==> config.mk <==
export PLATFORM = ihp-sg13g2
export DESIGN_NAME = id_ex_latch
export DESIGN_NICKNAME = d
export VERILOG_FILES = /design/src/rtl/id_ex_latch.sv
export SDC_FILE = /design/constraint.sdc
export NUM_CORES = 1
export LEC_CHECK = 0
export BUFFER_PORTS_ARGS = -buffer_cell sg13g2_buf_2
export CORE_ASPECT_RATIO = 1.2
export CORE_MARGIN = 24
export CORE_UTILIZATION = 31
export DETAILED_ROUTE_END_ITERATION = 6
export HOLD_SLACK_MARGIN = 0.15
export PLACE_DENSITY = 0.66
export SYNTH_ARGS = -nofsm -noshare
export SYNTH_HDL_FRONTEND = slang
export SYNTH_SLANG_ARGS = --single-unit
==> constraint.sdc <==
create_clock -name clk -period 1.84 [get_ports clk]
set_input_delay 0.092 -clock clk [delete_from_list [all_inputs] [get_ports clk]]
set_output_delay 0.092 -clock clk [all_outputs]
set_load 0.02 [all_outputs]
==> src/rtl/id_ex_latch.sv <==
// id_ex_latch: ID/EX pipeline register of the 5-stage MIPS datapath.
// Captures WB/M/EX control and ID-stage operands each rising edge and
// presents them to EX one cycle later. Supports stall (hold), flush
// (bubble insertion) and a saturating count of inserted bubbles.
//
// Ports:
//   clk, rst_n        clock, asynchronous active-low reset
//   stall, flush      hold all registers / load a NOP bubble (flush wins)
//   valid_in          ID stage holds a real instruction
//   ctlwb_in          {RegWrite, MemtoReg}
//   ctlm_in           {Branch, MemRead, MemWrite}
//   ctlex_in          {RegDst, ALUOp[1:0], ALUSrc}
//   npc_in, rdata1_in, rdata2_in, sign_ext_in   DATA_W operands
//   instr_2016_in, instr_1511_in                rt / rd fields
//   wb_ctlout, m_ctlout, regdst, aluop, alusrc  registered control
//   npcout, rdata1out, rdata2out, s_extendout   registered data
//   instrout_2016, instrout_1511                registered fields
//   valid_out         EX stage holds a real instruction
//   bubble_cnt        bubbles inserted since reset (saturating)
module id_ex_latch #(
  parameter int unsigned DATA_W = 32,
  parameter int unsigned CNT_W  = 16
) (
  input  logic              clk,
  input  logic              rst_n,
  input  logic              stall,
  input  logic              flush,
  input  logic              valid_in,
  input  logic [1:0]        ctlwb_in,
  input  logic [2:0]        ctlm_in,
  input  logic [3:0]        ctlex_in,
  input  logic [DATA_W-1:0] npc_in,
  input  logic [DATA_W-1:0] rdata1_in,
  input  logic [DATA_W-1:0] rdata2_in,
  input  logic [DATA_W-1:0] sign_ext_in,
  input  logic [4:0]        instr_2016_in,
  input  logic [4:0]        instr_1511_in,
  output logic [1:0]        wb_ctlout,
  output logic [2:0]        m_ctlout,
  output logic              regdst,
  output logic [1:0]        aluop,
  output logic              alusrc,
  output logic [DATA_W-1:0] npcout,
  output logic [DATA_W-1:0] rdata1out,
  output logic [DATA_W-1:0] rdata2out,
  output logic [DATA_W-1:0] s_extendout,
  output logic [4:0]        instrout_2016,
  output logic [4:0]        instrout_1511,
  output logic              valid_out,
  output logic [CNT_W-1:0]  bubble_cnt
);

  localparam int unsigned EX_W = 4;

  logic [EX_W-1:0] ex_q;
  logic            load_c;
  logic            bubble_c;
  logic            cnt_full_c;

  // Next-edge decisions: flush > stall > load
  always_comb begin
    load_c     = flush | ~stall;
    bubble_c   = flush | (~stall & ~valid_in);
    cnt_full_c = &bubble_cnt;
  end

  // Data and field registers: load on flush or normal load, hold on stall
  always_ff @(posedge clk or negedge rst_n) begin
    if (!rst_n) begin
      npcout        <= '0;
      rdata1out     <= '0;
      rdata2out     <= '0;
      s_extendout   <= '0;
      instrout_2016 <= '0;
      instrout_1511 <= '0;
    end else if (load_c) begin
      npcout        <= npc_in;
      rdata1out     <= rdata1_in;
      rdata2out     <= rdata2_in;
      s_extendout   <= sign_ext_in;
      instrout_2016 <= instr_2016_in;
      instrout_1511 <= instr_1511_in;
    end
  end

  // Control and valid: a bubble (flush or invalid slot) loads NOP control
  always_ff @(posedge clk or negedge rst_n) begin
    if (!rst_n) begin
      wb_ctlout <= '0;
      m_ctlout  <= '0;
      ex_q      <= '0;
      valid_out <= 1'b0;
    end else if (load_c) begin
      if (bubble_c) begin
        wb_ctlout <= '0;
        m_ctlout  <= '0;
        ex_q      <= '0;
        valid_out <= 1'b0;
      end else begin
        wb_ctlout <= ctlwb_in;
        m_ctlout  <= ctlm_in;
        ex_q      <= ctlex_in;
        valid_out <= 1'b1;
      end
    end
  end

  // Saturating bubble counter
  always_ff @(posedge clk or negedge rst_n) begin
    if (!rst_n) begin
      bubble_cnt <= '0;
    end else if (bubble_c && !cnt_full_c) begin
      bubble_cnt <= bubble_cnt + CNT_W'(1);
    end
  end

  // EX control split into its named fields
  assign regdst = ex_q[3];
  assign aluop  = ex_q[2:1];
  assign alusrc = ex_q[0];

endmodule
After elaboration in Yosys (flattened, before gate mapping). Index checks and enable logic that the tools add are counted.

Bitwise gates (word level): 5. Mux-type cells: 4. Shift operators: 0. Multiply operators: 0. Reduce and logical (&&, ||, !) cells: 3. Order comparisons: 0. Divide/modulo/power cells: 0. Eq/ne operators: 0. $add $sub $neg: 1.

Operators with widths (count): $add A16 B1 Y16 const B (1); $reduce_and A16 Y1 (1); $mux W4 (1); $mux W3 (1); $mux W2 (1); $not A1 Y1 (2); $or A1 B1 Y1 (2); $and A1 B1 Y1 (1); $logic_and A1 B1 Y1 (1); $logic_not A1 Y1 (1); $mux W1 (1).

Bits in latches: 0. Bits in registers: 164. ROM bits: 0. Output and inout port bits: 164. Memory bits (writable): 0. Memories kept: 0. Bits of input ports: 152. Logic and storage cells: 24.

Logic depth before layout (Yosys ltp). Gate-level depths: netlist of the first run.

Depth after elaboration: 4. Depth in mapped cells: 6. Depth with buffers taken out: 4.

Worst setup path after synthesis of the first run. OpenSTA, ideal clock, no wires.

Path type: reg-to-reg. Start point: reg bubble_cnt[0]. End point: reg bubble_cnt[8]. Stages on the path, launching flop included: 6. Path buffers: 1. Slack: 0.787 ns. Period minus slack after synthesis: 1.053 ns. Data arrival time: 0.927 ns. Required time: 1.714 ns. Cell sequence: dfrbpq_1 nand3_1 or2_1 buf_4 nor4_1 xor2_1.

Cells in the longest elaborated chain, start to end: 3.

Ends and longest elaborated chain: start: declaration (RTL line 50) `output logic [CNT_W-1:0] bubble_cnt`; start signal: assignment (RTL line 113) `bubble_cnt <= bubble_cnt + CNT_W'(1);`; parallel branches: the longest is 3 deep, another holds $add A16 B1 Y16.

Several ways; the timed one is not identified. A chain may end at the register's enable or synchronous reset.

Final worst setup path of the first run.
Start point: in stall. End point: reg ex_q[2].

Cells in the longest elaborated chain, start to end: 4.

Ends and longest elaborated chain: start: declaration (RTL line 26) `input logic stall,`; $not A1 Y1 (*) (RTL line 62, 63); $and A1 B1 Y1 (RTL line 63) `bubble_c = flush | (~stall & ~valid_in);`; $or A1 B1 Y1 (RTL line 63); $mux W4 (RTL line 94) `if (bubble_c) begin`; end signal: assignment (RTL line 102) `ex_q <= ctlex_in;`; end: declaration (RTL line 55) `logic [EX_W-1:0] ex_q;`.

Every way passes the cells marked *; elsewhere a longest branch is shown, timed or not.

==> impl_metrics.json, run 1 <==
{
  "outcome": "finished with violations",
  "violations": "fanout limit",
  "yosysWarnings": 1,
  "overflow": 0,
  "synth_top_area_share_pct": 69.4,
  "grt_pass1_wl_um": 49400,
  "ys_seq_area_share_pct": 69.4,
  "synth_fp_nets": 562,
  "post-route-util_pct": 51.3,
  "nNetsFinal": 1122,
  "ant_nets": 0,
  "tap_cells": 0,
  "synth_area_leaders": "dfrbpq_1, mux2_1, buf_2, a22oi_1, xor2_1",
  "initial_core_util_pct": 31.6,
  "fanout_violations": 1,
  "dieArea_sq_um": 58300,
  "rsz0062_at_grt": "no",
  "maxCapViolCount": 0,
  "metal3_usage_pct": 11.5,
  "dp.final_hpwl_um": 24400,
  "grt-busiest-layer": "Metal2",
  "setup_viol": 0,
  "crit_fanout": 8,
  "crit_path_end_kind": "flop",
  "syn2layout_area_growth_pct": 62.3,
  "post_cts_resized": 0,
  "synth_common_cells": "dfrbpq_1, mux2_1, buf_2, inv_1",
  "track_usage_pct": 7.68,
  "drive_above_1_share_pct": 38.9,
  "period_share_pct": 74.5,
  "synth_most_common_cell": "dfrbpq_1",
  "worstHoldPathType": "in2reg",
  "rows": 55,
  "fp.coreArea_sq_um": 36600,
  "layout_setup_ws_ns": 0.469,
  "cts_sinks": 164,
  "ios": 316,
  "fmax_mhz": 729,
  "yosysUniqueCellTypes": 26,
  "finalHoldViolations": 0,
  "antenna_found_initial": 0,
  "routabilityCongestion": 0.603,
  "slew_headroom_pct": 82.3,
  "cts_tree": "done",
  "via_count": 5377,
  "hold_buffers": 160,
  "drt-total-wl_um": 34500,
  "firstDrtPassIters": 4,
  "wl_metal4_um": 576,
  "worstPathArrival_ns": 1.62,
  "worst_pin_slew_ns": 0.443,
  "numCtsBuffers": 49,
  "clock_latency_ns": 0.36,
  "p_leak_nw": 1320,
  "final.setup_skew_ns": 0.00188,
  "die_y_um": 260,
  "syn_area_sq_um": 11600,
  "ys.flop_type": "dfrbpq_1",
  "wl_metal3_um": 14400,
  "vias_per_cell": 5.53,
  "startpoint_type": "primary input",
  "synthCells": 410,
  "totalNegativeSetupSlack_ns": 0,
  "worstPathRequired_ns": 2.09,
  "dp.cells": 759,
  "synth_seq_cells": 164,
  "power.density_nw_per_um2": 558,
  "drc_errors": 0,
  "layout_min_cycle_time_ns": 1.37,
  "grt_pass1_vias": 5844,
  "portBuffers": 315,
  "worst-setup-path-type": "in2reg",
  "cts-root-buf": "buf_8",
  "peakVddDrop_uv": 7980,
  "clkTransAtPathRegs_ns": 0.03,
  "grt_max_degree": 17,
  "dpl_cell_area_sq_um": 14700,
  "metal2_length_um": 19500,
  "wl_per_cell_um": 35.5,
  "pre_cts_ws_ns": 0.536,
  "synth_largest_area_cell": "dfrbpq_1",
  "grt.metal4_usage_pct": 0.178,
  "diodes": 0,
  "use_metal2_pct": 19.9,
  "die_x_um": 224,
  "post-cts-setup-buffers": 0,
  "postSynthAreaPerCell_sq_um": 28.2,
  "slew_violations": 0,
  "cts_buffer_depth": 3,
  "h-tree-depth": 5,
  "drt_iter0_markers": 299,
  "design_area_sq_um": 18800,
  "finalNonFillerCells": 972
}
==> critical path, stage by stage <==
cell	delay [ns]
dlygate4sd3_1	0.35
buf_2	0.09
nor2b_1	0.19
buf_8	0.14
buf_1	0.19
a22oi_1	0.12
dlygate4sd3_1	0.42
inv_1	0.03
==> cell type report <==
| type | count | area, sq um |
|---|---|---|
| clock inverters | 4 | 21.8 |
| fillers | 1875 | 17800 |
| inverters | 15 | 81.6 |
| flip-flops and latches | 164 | 8030 |
| repair buffers | 530 | 5910 |
| clock buffers | 49 | 1500 |
| multi-input cells | 210 | 3250 |
==> report_power, final <==
group / internal (W) / switching (W)
Combinational: 0.000708 / 0.000636
Sequential: 0.00519 / 0.000195
Clock: 0.00258 / 0.00118
Total: 0.00848 / 0.00201
==> registers in the layout, indices dropped and copies added, names as in the netlist, 3 cells and up <==
register and cells:
instrout_2016 5, ex_q 4, bubble_cnt 16, rdata1out 32
instrout_1511 5, m_ctlout 3, npcout 32, s_extendout 32
rdata2out 32
==> path summary, 6_finish.rpt <==
kind / from / endpoint / slack, ns / depth (start not counted)
max: stall / ex_q[2] / 0.47 / 8
max reg2reg: bubble_cnt[0] / bubble_cnt[5] / 0.57 / 5
min: ctlm_in[1] / m_ctlout[1] / 0.28 / 4
max in group asynchronous: rst_n / rdata2out[29] / 0.78 / 5
min reg2reg: bubble_cnt[12] / bubble_cnt[12] / 0.29 / 1
min in group asynchronous: rst_n / s_extendout[18] / 0.38 / 2
==> cells by family (layout without fill, tap and decap cells) <==
kind of cell | after synthesis | after routing | share of synthesized area, %
compound gates | 22 | 22 | 1.91
xor+xnor | 7 | 7 | 0.877
buf+inv | 36 | 598 | 2.59
flops | 164 | 164 | 69.4
simple gates | 41 | 41 | 3.32
mux | 140 | 140 | 21.9
==> stage by stage <==
| step | hold slack (ns) | total power [W] |
|---|---|---|
| after global routing | 0.252 | 0.0108 |
| final | 0.283 | 0.0105 |
| after CTS | 0.253 | 0.0105 |
| after floorplan | 0.189 | 0.00596 |
| after detailed placement | 0.273 | 0.00652 |
| after global placement | 0.270 | 0.00651 |
==> layout by cell type, fill, tap and decap left out, drive strengths merged <==
master       synthesis  routed
nand4                3       3
nor3                 4       4
a21oi               10      10
nor2b                1       1
and2                 5       5
or2                  2       2
and4                 1       1
dlygate4sd3          0     160
a22oi                9       9
o21ai                3       3
and3                 1       1
nand2                8       8
buf                 21     419
nor4                 5       5
dfrbpq             164     164
nor2                 4       4
nand3                7       7
mux2               140     140
xor2                 6       6
inv                 15      19
xnor2                1       1
==> per-layer routing <==
metal / vias to the layer above / share of wire (%)
Metal5: - / 0.015
Metal4: 4 / 1.7
Metal3: 82 / 42
Metal2: 2578 / 56
Metal1: 2713 / -
No activity file was read; power rests on OpenSTA's default activity.
==> inputs of run 2 (changes only) <==
==> constraint.sdc (replaced) <==
create_clock -name clk -period 1.4 [get_ports clk]
set_input_delay 0.07 -clock clk [delete_from_list [all_inputs] [get_ports clk]]
set_output_delay 0.07 -clock clk [all_outputs]
set_load 0.02 [all_outputs]
==> impl_metrics.json, run 2 (same netlist as run 1, synthesis figures left out) <==
{
  "rsz0062_at_grt": "no",
  "hold_ws_ns": 0.244,
  "p_leak_nw": 1310,
  "clock_latency_ns": 0.38,
  "initial_core_util_pct": 31.6,
  "cts-root-buf": "buf_8",
  "metal2_length_um": 19100,
  "antenna_found_initial": 0,
  "vias_per_cell": 5.56,
  "die_x_um": 224,
  "dieArea_sq_um": 58300,
  "worstPathRequired_ns": 1.66,
  "finalHoldViolations": 0,
  "cp_top_family": "buffers and inverters",
  "violations": "fanout limit",
  "clkTransAtPathRegs_ns": 0.03,
  "worstPathArrival_ns": 1.60,
  "numCtsBuffers": 49,
  "diodes": 0,
  "dp.final_hpwl_um": 24500,
  "fmax_mhz": 748,
  "grt_max_degree": 17,
  "min_path_cells": 4,
  "syn2layout_area_growth_pct": 63.5,
  "reg2reg_depth": 5,
  "firstDrtPassIters": 4,
  "grt_pass1_wl_um": 48900,
  "crit_path_end_kind": "flop",
  "portBuffers": 315,
  "via_count": 5462,
  "r2r-end": "bubble_cnt[9]",
  "hp-start": "ctlm_in[2]",
  "worst-setup-path-type": "in2reg",
  "slew_violations": 0,
  "power.density_nw_per_um2": 729,
  "drt-total-wl_um": 34600,
  "fanout_violations": 1,
  "cts_sinks": 164,
  "fp.coreArea_sq_um": 36600,
  "pre_cts_ws_ns": 0.183,
  "drc_errors": 0,
  "dr.max_layer_used": "Metal5",
  "slowest_stage": "dlygate4sd3_1",
  "final.setup_skew_ns": 0.0288,
  "setup_viol": 0,
  "nNetsFinal": 1132,
  "wl_metal3_um": 14400,
  "overflow": 0,
  "worstHoldPathType": "in2reg",
  "slew_headroom_pct": 89.7,
  "drive_above_1_share_pct": 39.2,
  "wl_metal4_um": 987,
  "critPathBufInv": 7,
  "h-tree-depth": 5,
  "layout_setup_ws_ns": 0.0636,
  "peakVddDrop_uv": 9040,
  "worst_pin_slew_ns": 0.259,
  "rows": 55,
  "grt_pass1_vias": 5911,
  "drt_iter0_markers": 288,
  "totalNegativeSetupSlack_ns": 0,
  "layout_commonest_cell": "buf_2",
  "holdPathEnd": "m_ctlout[2]",
  "layout_min_cycle_time_ns": 1.34,
  "wl_per_cell_um": 35.2,
  "die_y_um": 260,
  "critPathMaxStageDelay_ns": 0.39,
  "ios": 316,
  "r2r_slack_ns": 0.26,
  "cts_tree": "done",
  "cts_buffer_depth": 3,
  "maxCapViolCount": 0,
  "ant_nets": 0,
  "track_usage_pct": 7.65,
  "r2r-start": "bubble_cnt[0]",
  "crit_fanout": 7,
  "mostFrequentLayoutCells": "buf_2, dfrbpq_1, dlygate4sd3_1",
  "tap_cells": 0,
  "outcome": "finished with violations",
  "period_share_pct": 95.5,
  "routabilityCongestion": 0.614,
  "startpoint_type": "primary input",
  "path_cells": "dlygate4sd3_1 > buf_2 > nor2b_1 > buf_8 > buf_2 > buf_1 > a22oi_1 > dlygate4sd3_1 > inv_1"
}
## run 2: final cells by class
class	instances	area, sq um
Inverter	15	81.6
Clock inverter	4	21.8
Multi-Input combinational cell	210	3250
Timing Repair Buffer	540	6050
Clock buffer	49	1500
Fill cell	1856	17700
Sequential cell	164	8030
## run 2: worst max-delay path by stage
stage / cells past startpoint / end / startpoint
finish: 9 / ex_q[1] / stall
detailed placement: 7 / rdata1out[2] / stall
global route: 5 / bubble_cnt[9] / bubble_cnt[0]
floorplan: 5 / bubble_cnt[8] / bubble_cnt[0]
CTS: 9 / ex_q[3] / stall
global placement: 4 / bubble_cnt[8] / bubble_cnt[0]
## run 2: metrics by stage
| step | area (sq um) | cells | utilization (%) | total power [W] |
|---|---|---|---|---|
| floorplan | 11600 | 410 | - | 0.00784 |
| global placement | 14800 | 765 | 40.3 | 0.00858 |
| detailed placement | 14800 | 766 | 40.3 | 0.00859 |
| CTS | 18900 | 981 | 51.7 | 0.0138 |
| global route | 18900 | 982 | 51.7 | 0.0143 |
| finish | 18900 | 982 | 51.7 | 0.0138 |
## run 2: power breakdown
group          switching, W  internal, W  total [W]
combinational      0.000846     0.000941    0.00179
clock               0.00156      0.00340    0.00495
sequential         0.000249      0.00682    0.00707
total               0.00265       0.0112     0.0138
## run 2: tightest hold or removal path: cells and delay by family
family	cells	cell delay [ns]
buffers and inverters	3	0.44
AO/OA/AOI/OAI	1	0.05
## run 2: what timing repair did
action,CTS,global route
setup buffers,0,1
endpoints found under the hold margin,167,1
hold buffers,162,1
setup endpoints to repair,0,3
resized for setup,0,1
## run 2: layer usage
layer	GRT usage (%)	vias up
Metal1	-	2726
Metal2	19.9	2624
Metal5	0	-
Metal3	11.3	104
Metal4	0.326	8
==> inputs of run 3 (changes only) <==
--- a/config.mk
+++ b/config.mk
@@ -6,12 +6,14 @@
 export NUM_CORES = 1
 export LEC_CHECK = 0
 export BUFFER_PORTS_ARGS = -buffer_cell sg13g2_buf_2
-export CORE_ASPECT_RATIO = 1.2
+export CORE_ASPECT_RATIO = 0.5
 export CORE_MARGIN = 24
 export CORE_UTILIZATION = 31
 export DETAILED_ROUTE_END_ITERATION = 6
 export HOLD_SLACK_MARGIN = 0.15
+export MAX_ROUTING_LAYER = Metal4
 export PLACE_DENSITY = 0.66
 export SYNTH_ARGS = -nofsm -noshare
 export SYNTH_HDL_FRONTEND = slang
 export SYNTH_SLANG_ARGS = --single-unit
+export TNS_END_PERCENT = 100
==> impl_metrics.json, run 3 (same netlist as run 1, synthesis figures left out) <==
{
  "outcome": "finished with violations",
  "violations": "fanout limit",
  "slew_violations": 0,
  "grt_max_degree": 17,
  "p_leak_nw": 1280,
  "drt_iter0_markers": 314,
  "worstHoldPathType": "in2reg",
  "seqPwrFrac_pct": 50.9,
  "p_clk_share_pct": 35.8,
  "mostFrequentLayoutCells": "buf_2, dlygate4sd3_1, dfrbpq_1",
  "drc_errors": 0,
  "fill_cells": 1808,
  "r2r-end": "bubble_cnt[5]",
  "peakVddDrop_uv": 9000,
  "hold_ws_ns": 0.166,
  "r2r-start": "bubble_cnt[0]",
  "antenna_found_initial": 0,
  "ios": 316,
  "drive_above_1_share_pct": 38.4,
  "reg2reg_depth": 5,
  "finalHoldViolations": 0,
  "overflow": 0,
  "cts_tree": "done",
  "grt_pass1_vias": 5690,
  "hp-start": "stall",
  "wl_per_cell_um": 35.4,
  "die_y_um": 185,
  "r2r_slack_ns": 0.12,
  "routabilityCongestion": 0.654,
  "fanout_violations": 1,
  "worstPathRequired_ns": 1.64,
  "h-tree-depth": 5,
  "cts_buffer_depth": 3,
  "clock_latency_ns": 0.36,
  "regArea_sq_um": 8030,
  "syn2layout_area_growth_pct": 64.5,
  "ant_nets": 0,
  "p_sw_share_pct": 19.5,
  "worstSetupEndpoint": "bubble_cnt[5]",
  "dp.cells": 764,
  "dieArea_sq_um": 59300,
  "vias_per_cell": 5.49,
  "diodes": 0,
  "firstDrtPassIters": 4,
  "worstPathArrival_ns": 1.52,
  "slew_headroom_pct": 89.9,
  "cts_sinks": 164,
  "hold_buffers": 164,
  "dp.final_hpwl_um": 25800,
  "grt_pass1_wl_um": 49100,
  "initial_core_util_pct": 32.1,
  "post_cts_resized": 0,
  "numCtsBuffers": 49,
  "period_share_pct": 91.7,
  "portBuffers": 315,
  "multi_input_area_sq_um": 3250,
  "crit_path_end_kind": "flop",
  "drt-total-wl_um": 35000,
  "layout_min_cycle_time_ns": 1.28,
  "crit_fanout": 6,
  "p_int_w": 0.0112,
  "setup_viol": 0,
  "clkTransAtPathRegs_ns": 0.03,
  "rows": 35,
  "worst-setup-path-type": "reg2reg",
  "crit_path_start": "bubble_cnt[0]",
  "worst_pin_slew_ns": 0.254,
  "p_sw_w": 0.00271,
  "fp.coreArea_sq_um": 36100,
  "tap_cells": 0,
  "finalNonFillerCells": 989,
  "nNetsFinal": 1139,
  "post-cts-setup-buffers": 0,
  "fmax_mhz": 779,
  "post-route-util_pct": 52.7,
  "cts-root-buf": "buf_8",
  "power.density_nw_per_um2": 729,
  "via_count": 5433,
  "maxCapViolCount": 0,
  "pwr-share-comb_pct": 13.3,
  "track_usage_pct": 10.3,
  "startpoint_type": "flop",
  "die_x_um": 321,
  "layout_commonest_cell": "buf_2",
  "final.setup_skew_ns": 0.00508
}
## run 3: cell count changes in the layout (fill, tap and decap cells not counted), sizes merged
cell	delta
buf	-3
dlygate4sd3	+10
## run 3: how the worst min path moves through the flow
stage	endpoint	slack [ns]	depth (start not counted)
2_1_floorplan	bubble_cnt[0]	0.17	0
3_3_place_gp	ex_q[1]	0.25	3
3_5_place_dp	wb_ctlout[0]	0.25	3
4_1_cts	rdata1out[6]	-0.1	2
5_1_grt	bubble_cnt[4]	0.17	5
6_report	bubble_cnt[4]	0.17	5
## run 3: power groups by stage
stage | logic (W) | clock network, W | registers, W
after global routing | 0.00195 | 0.00526 | 0.00712
after detailed placement | 0.00151 | 0 | 0.00710
after global placement | 0.00149 | 0 | 0.00710
after floorplan | 0.000506 | 0 | 0.00733
final | 0.00184 | 0.00497 | 0.00707
after CTS | 0.00181 | 0.00503 | 0.00707
## run 3: metal layers
layer | track usage [%] | wire (um) | vias to the layer above
Metal4 | 0.277 | 978 | 0
Metal2 | 23.2 | 24000 | 2574
Metal1 | - | - | 2740
Metal3 | 8.13 | 9970 | 119
Metal5 | - | 0 | -
## run 3: final cells by class
| type | count | area share, % |
|---|---|---|
| Multi-Input combinational cell | 210 | 17.0 |
| Inverter | 15 | 0.429 |
| Timing Repair Buffer | 547 | 32.3 |
| Clock inverter | 4 | 0.114 |
| Clock buffer | 49 | 7.90 |
| Sequential cell | 164 | 42.2 |
## run 3: through the flow
stage | setup TNS [ns] | setup WS [ns] | cell area, sq um | power [W]
detailed placement | 0 | 0.281 | 14700 | 0.00862
global placement | 0 | 0.296 | 14700 | 0.00859
CTS | 0 | 0.285 | 18900 | 0.0139
global route | -0.00538 | -0.00538 | 19000 | 0.0143
floorplan | 0 | 0.347 | 11600 | 0.00784
finish | 0 | 0.116 | 19000 | 0.0139
## run 3: critical path, cell delays in order (launching register included)
cell           delay, ns
dfrbpq_1            0.23
nand3_1             0.19
a21oi_2             0.12
dlygate4sd3_1       0.44
nand3_1             0.10
a21oi_1             0.08
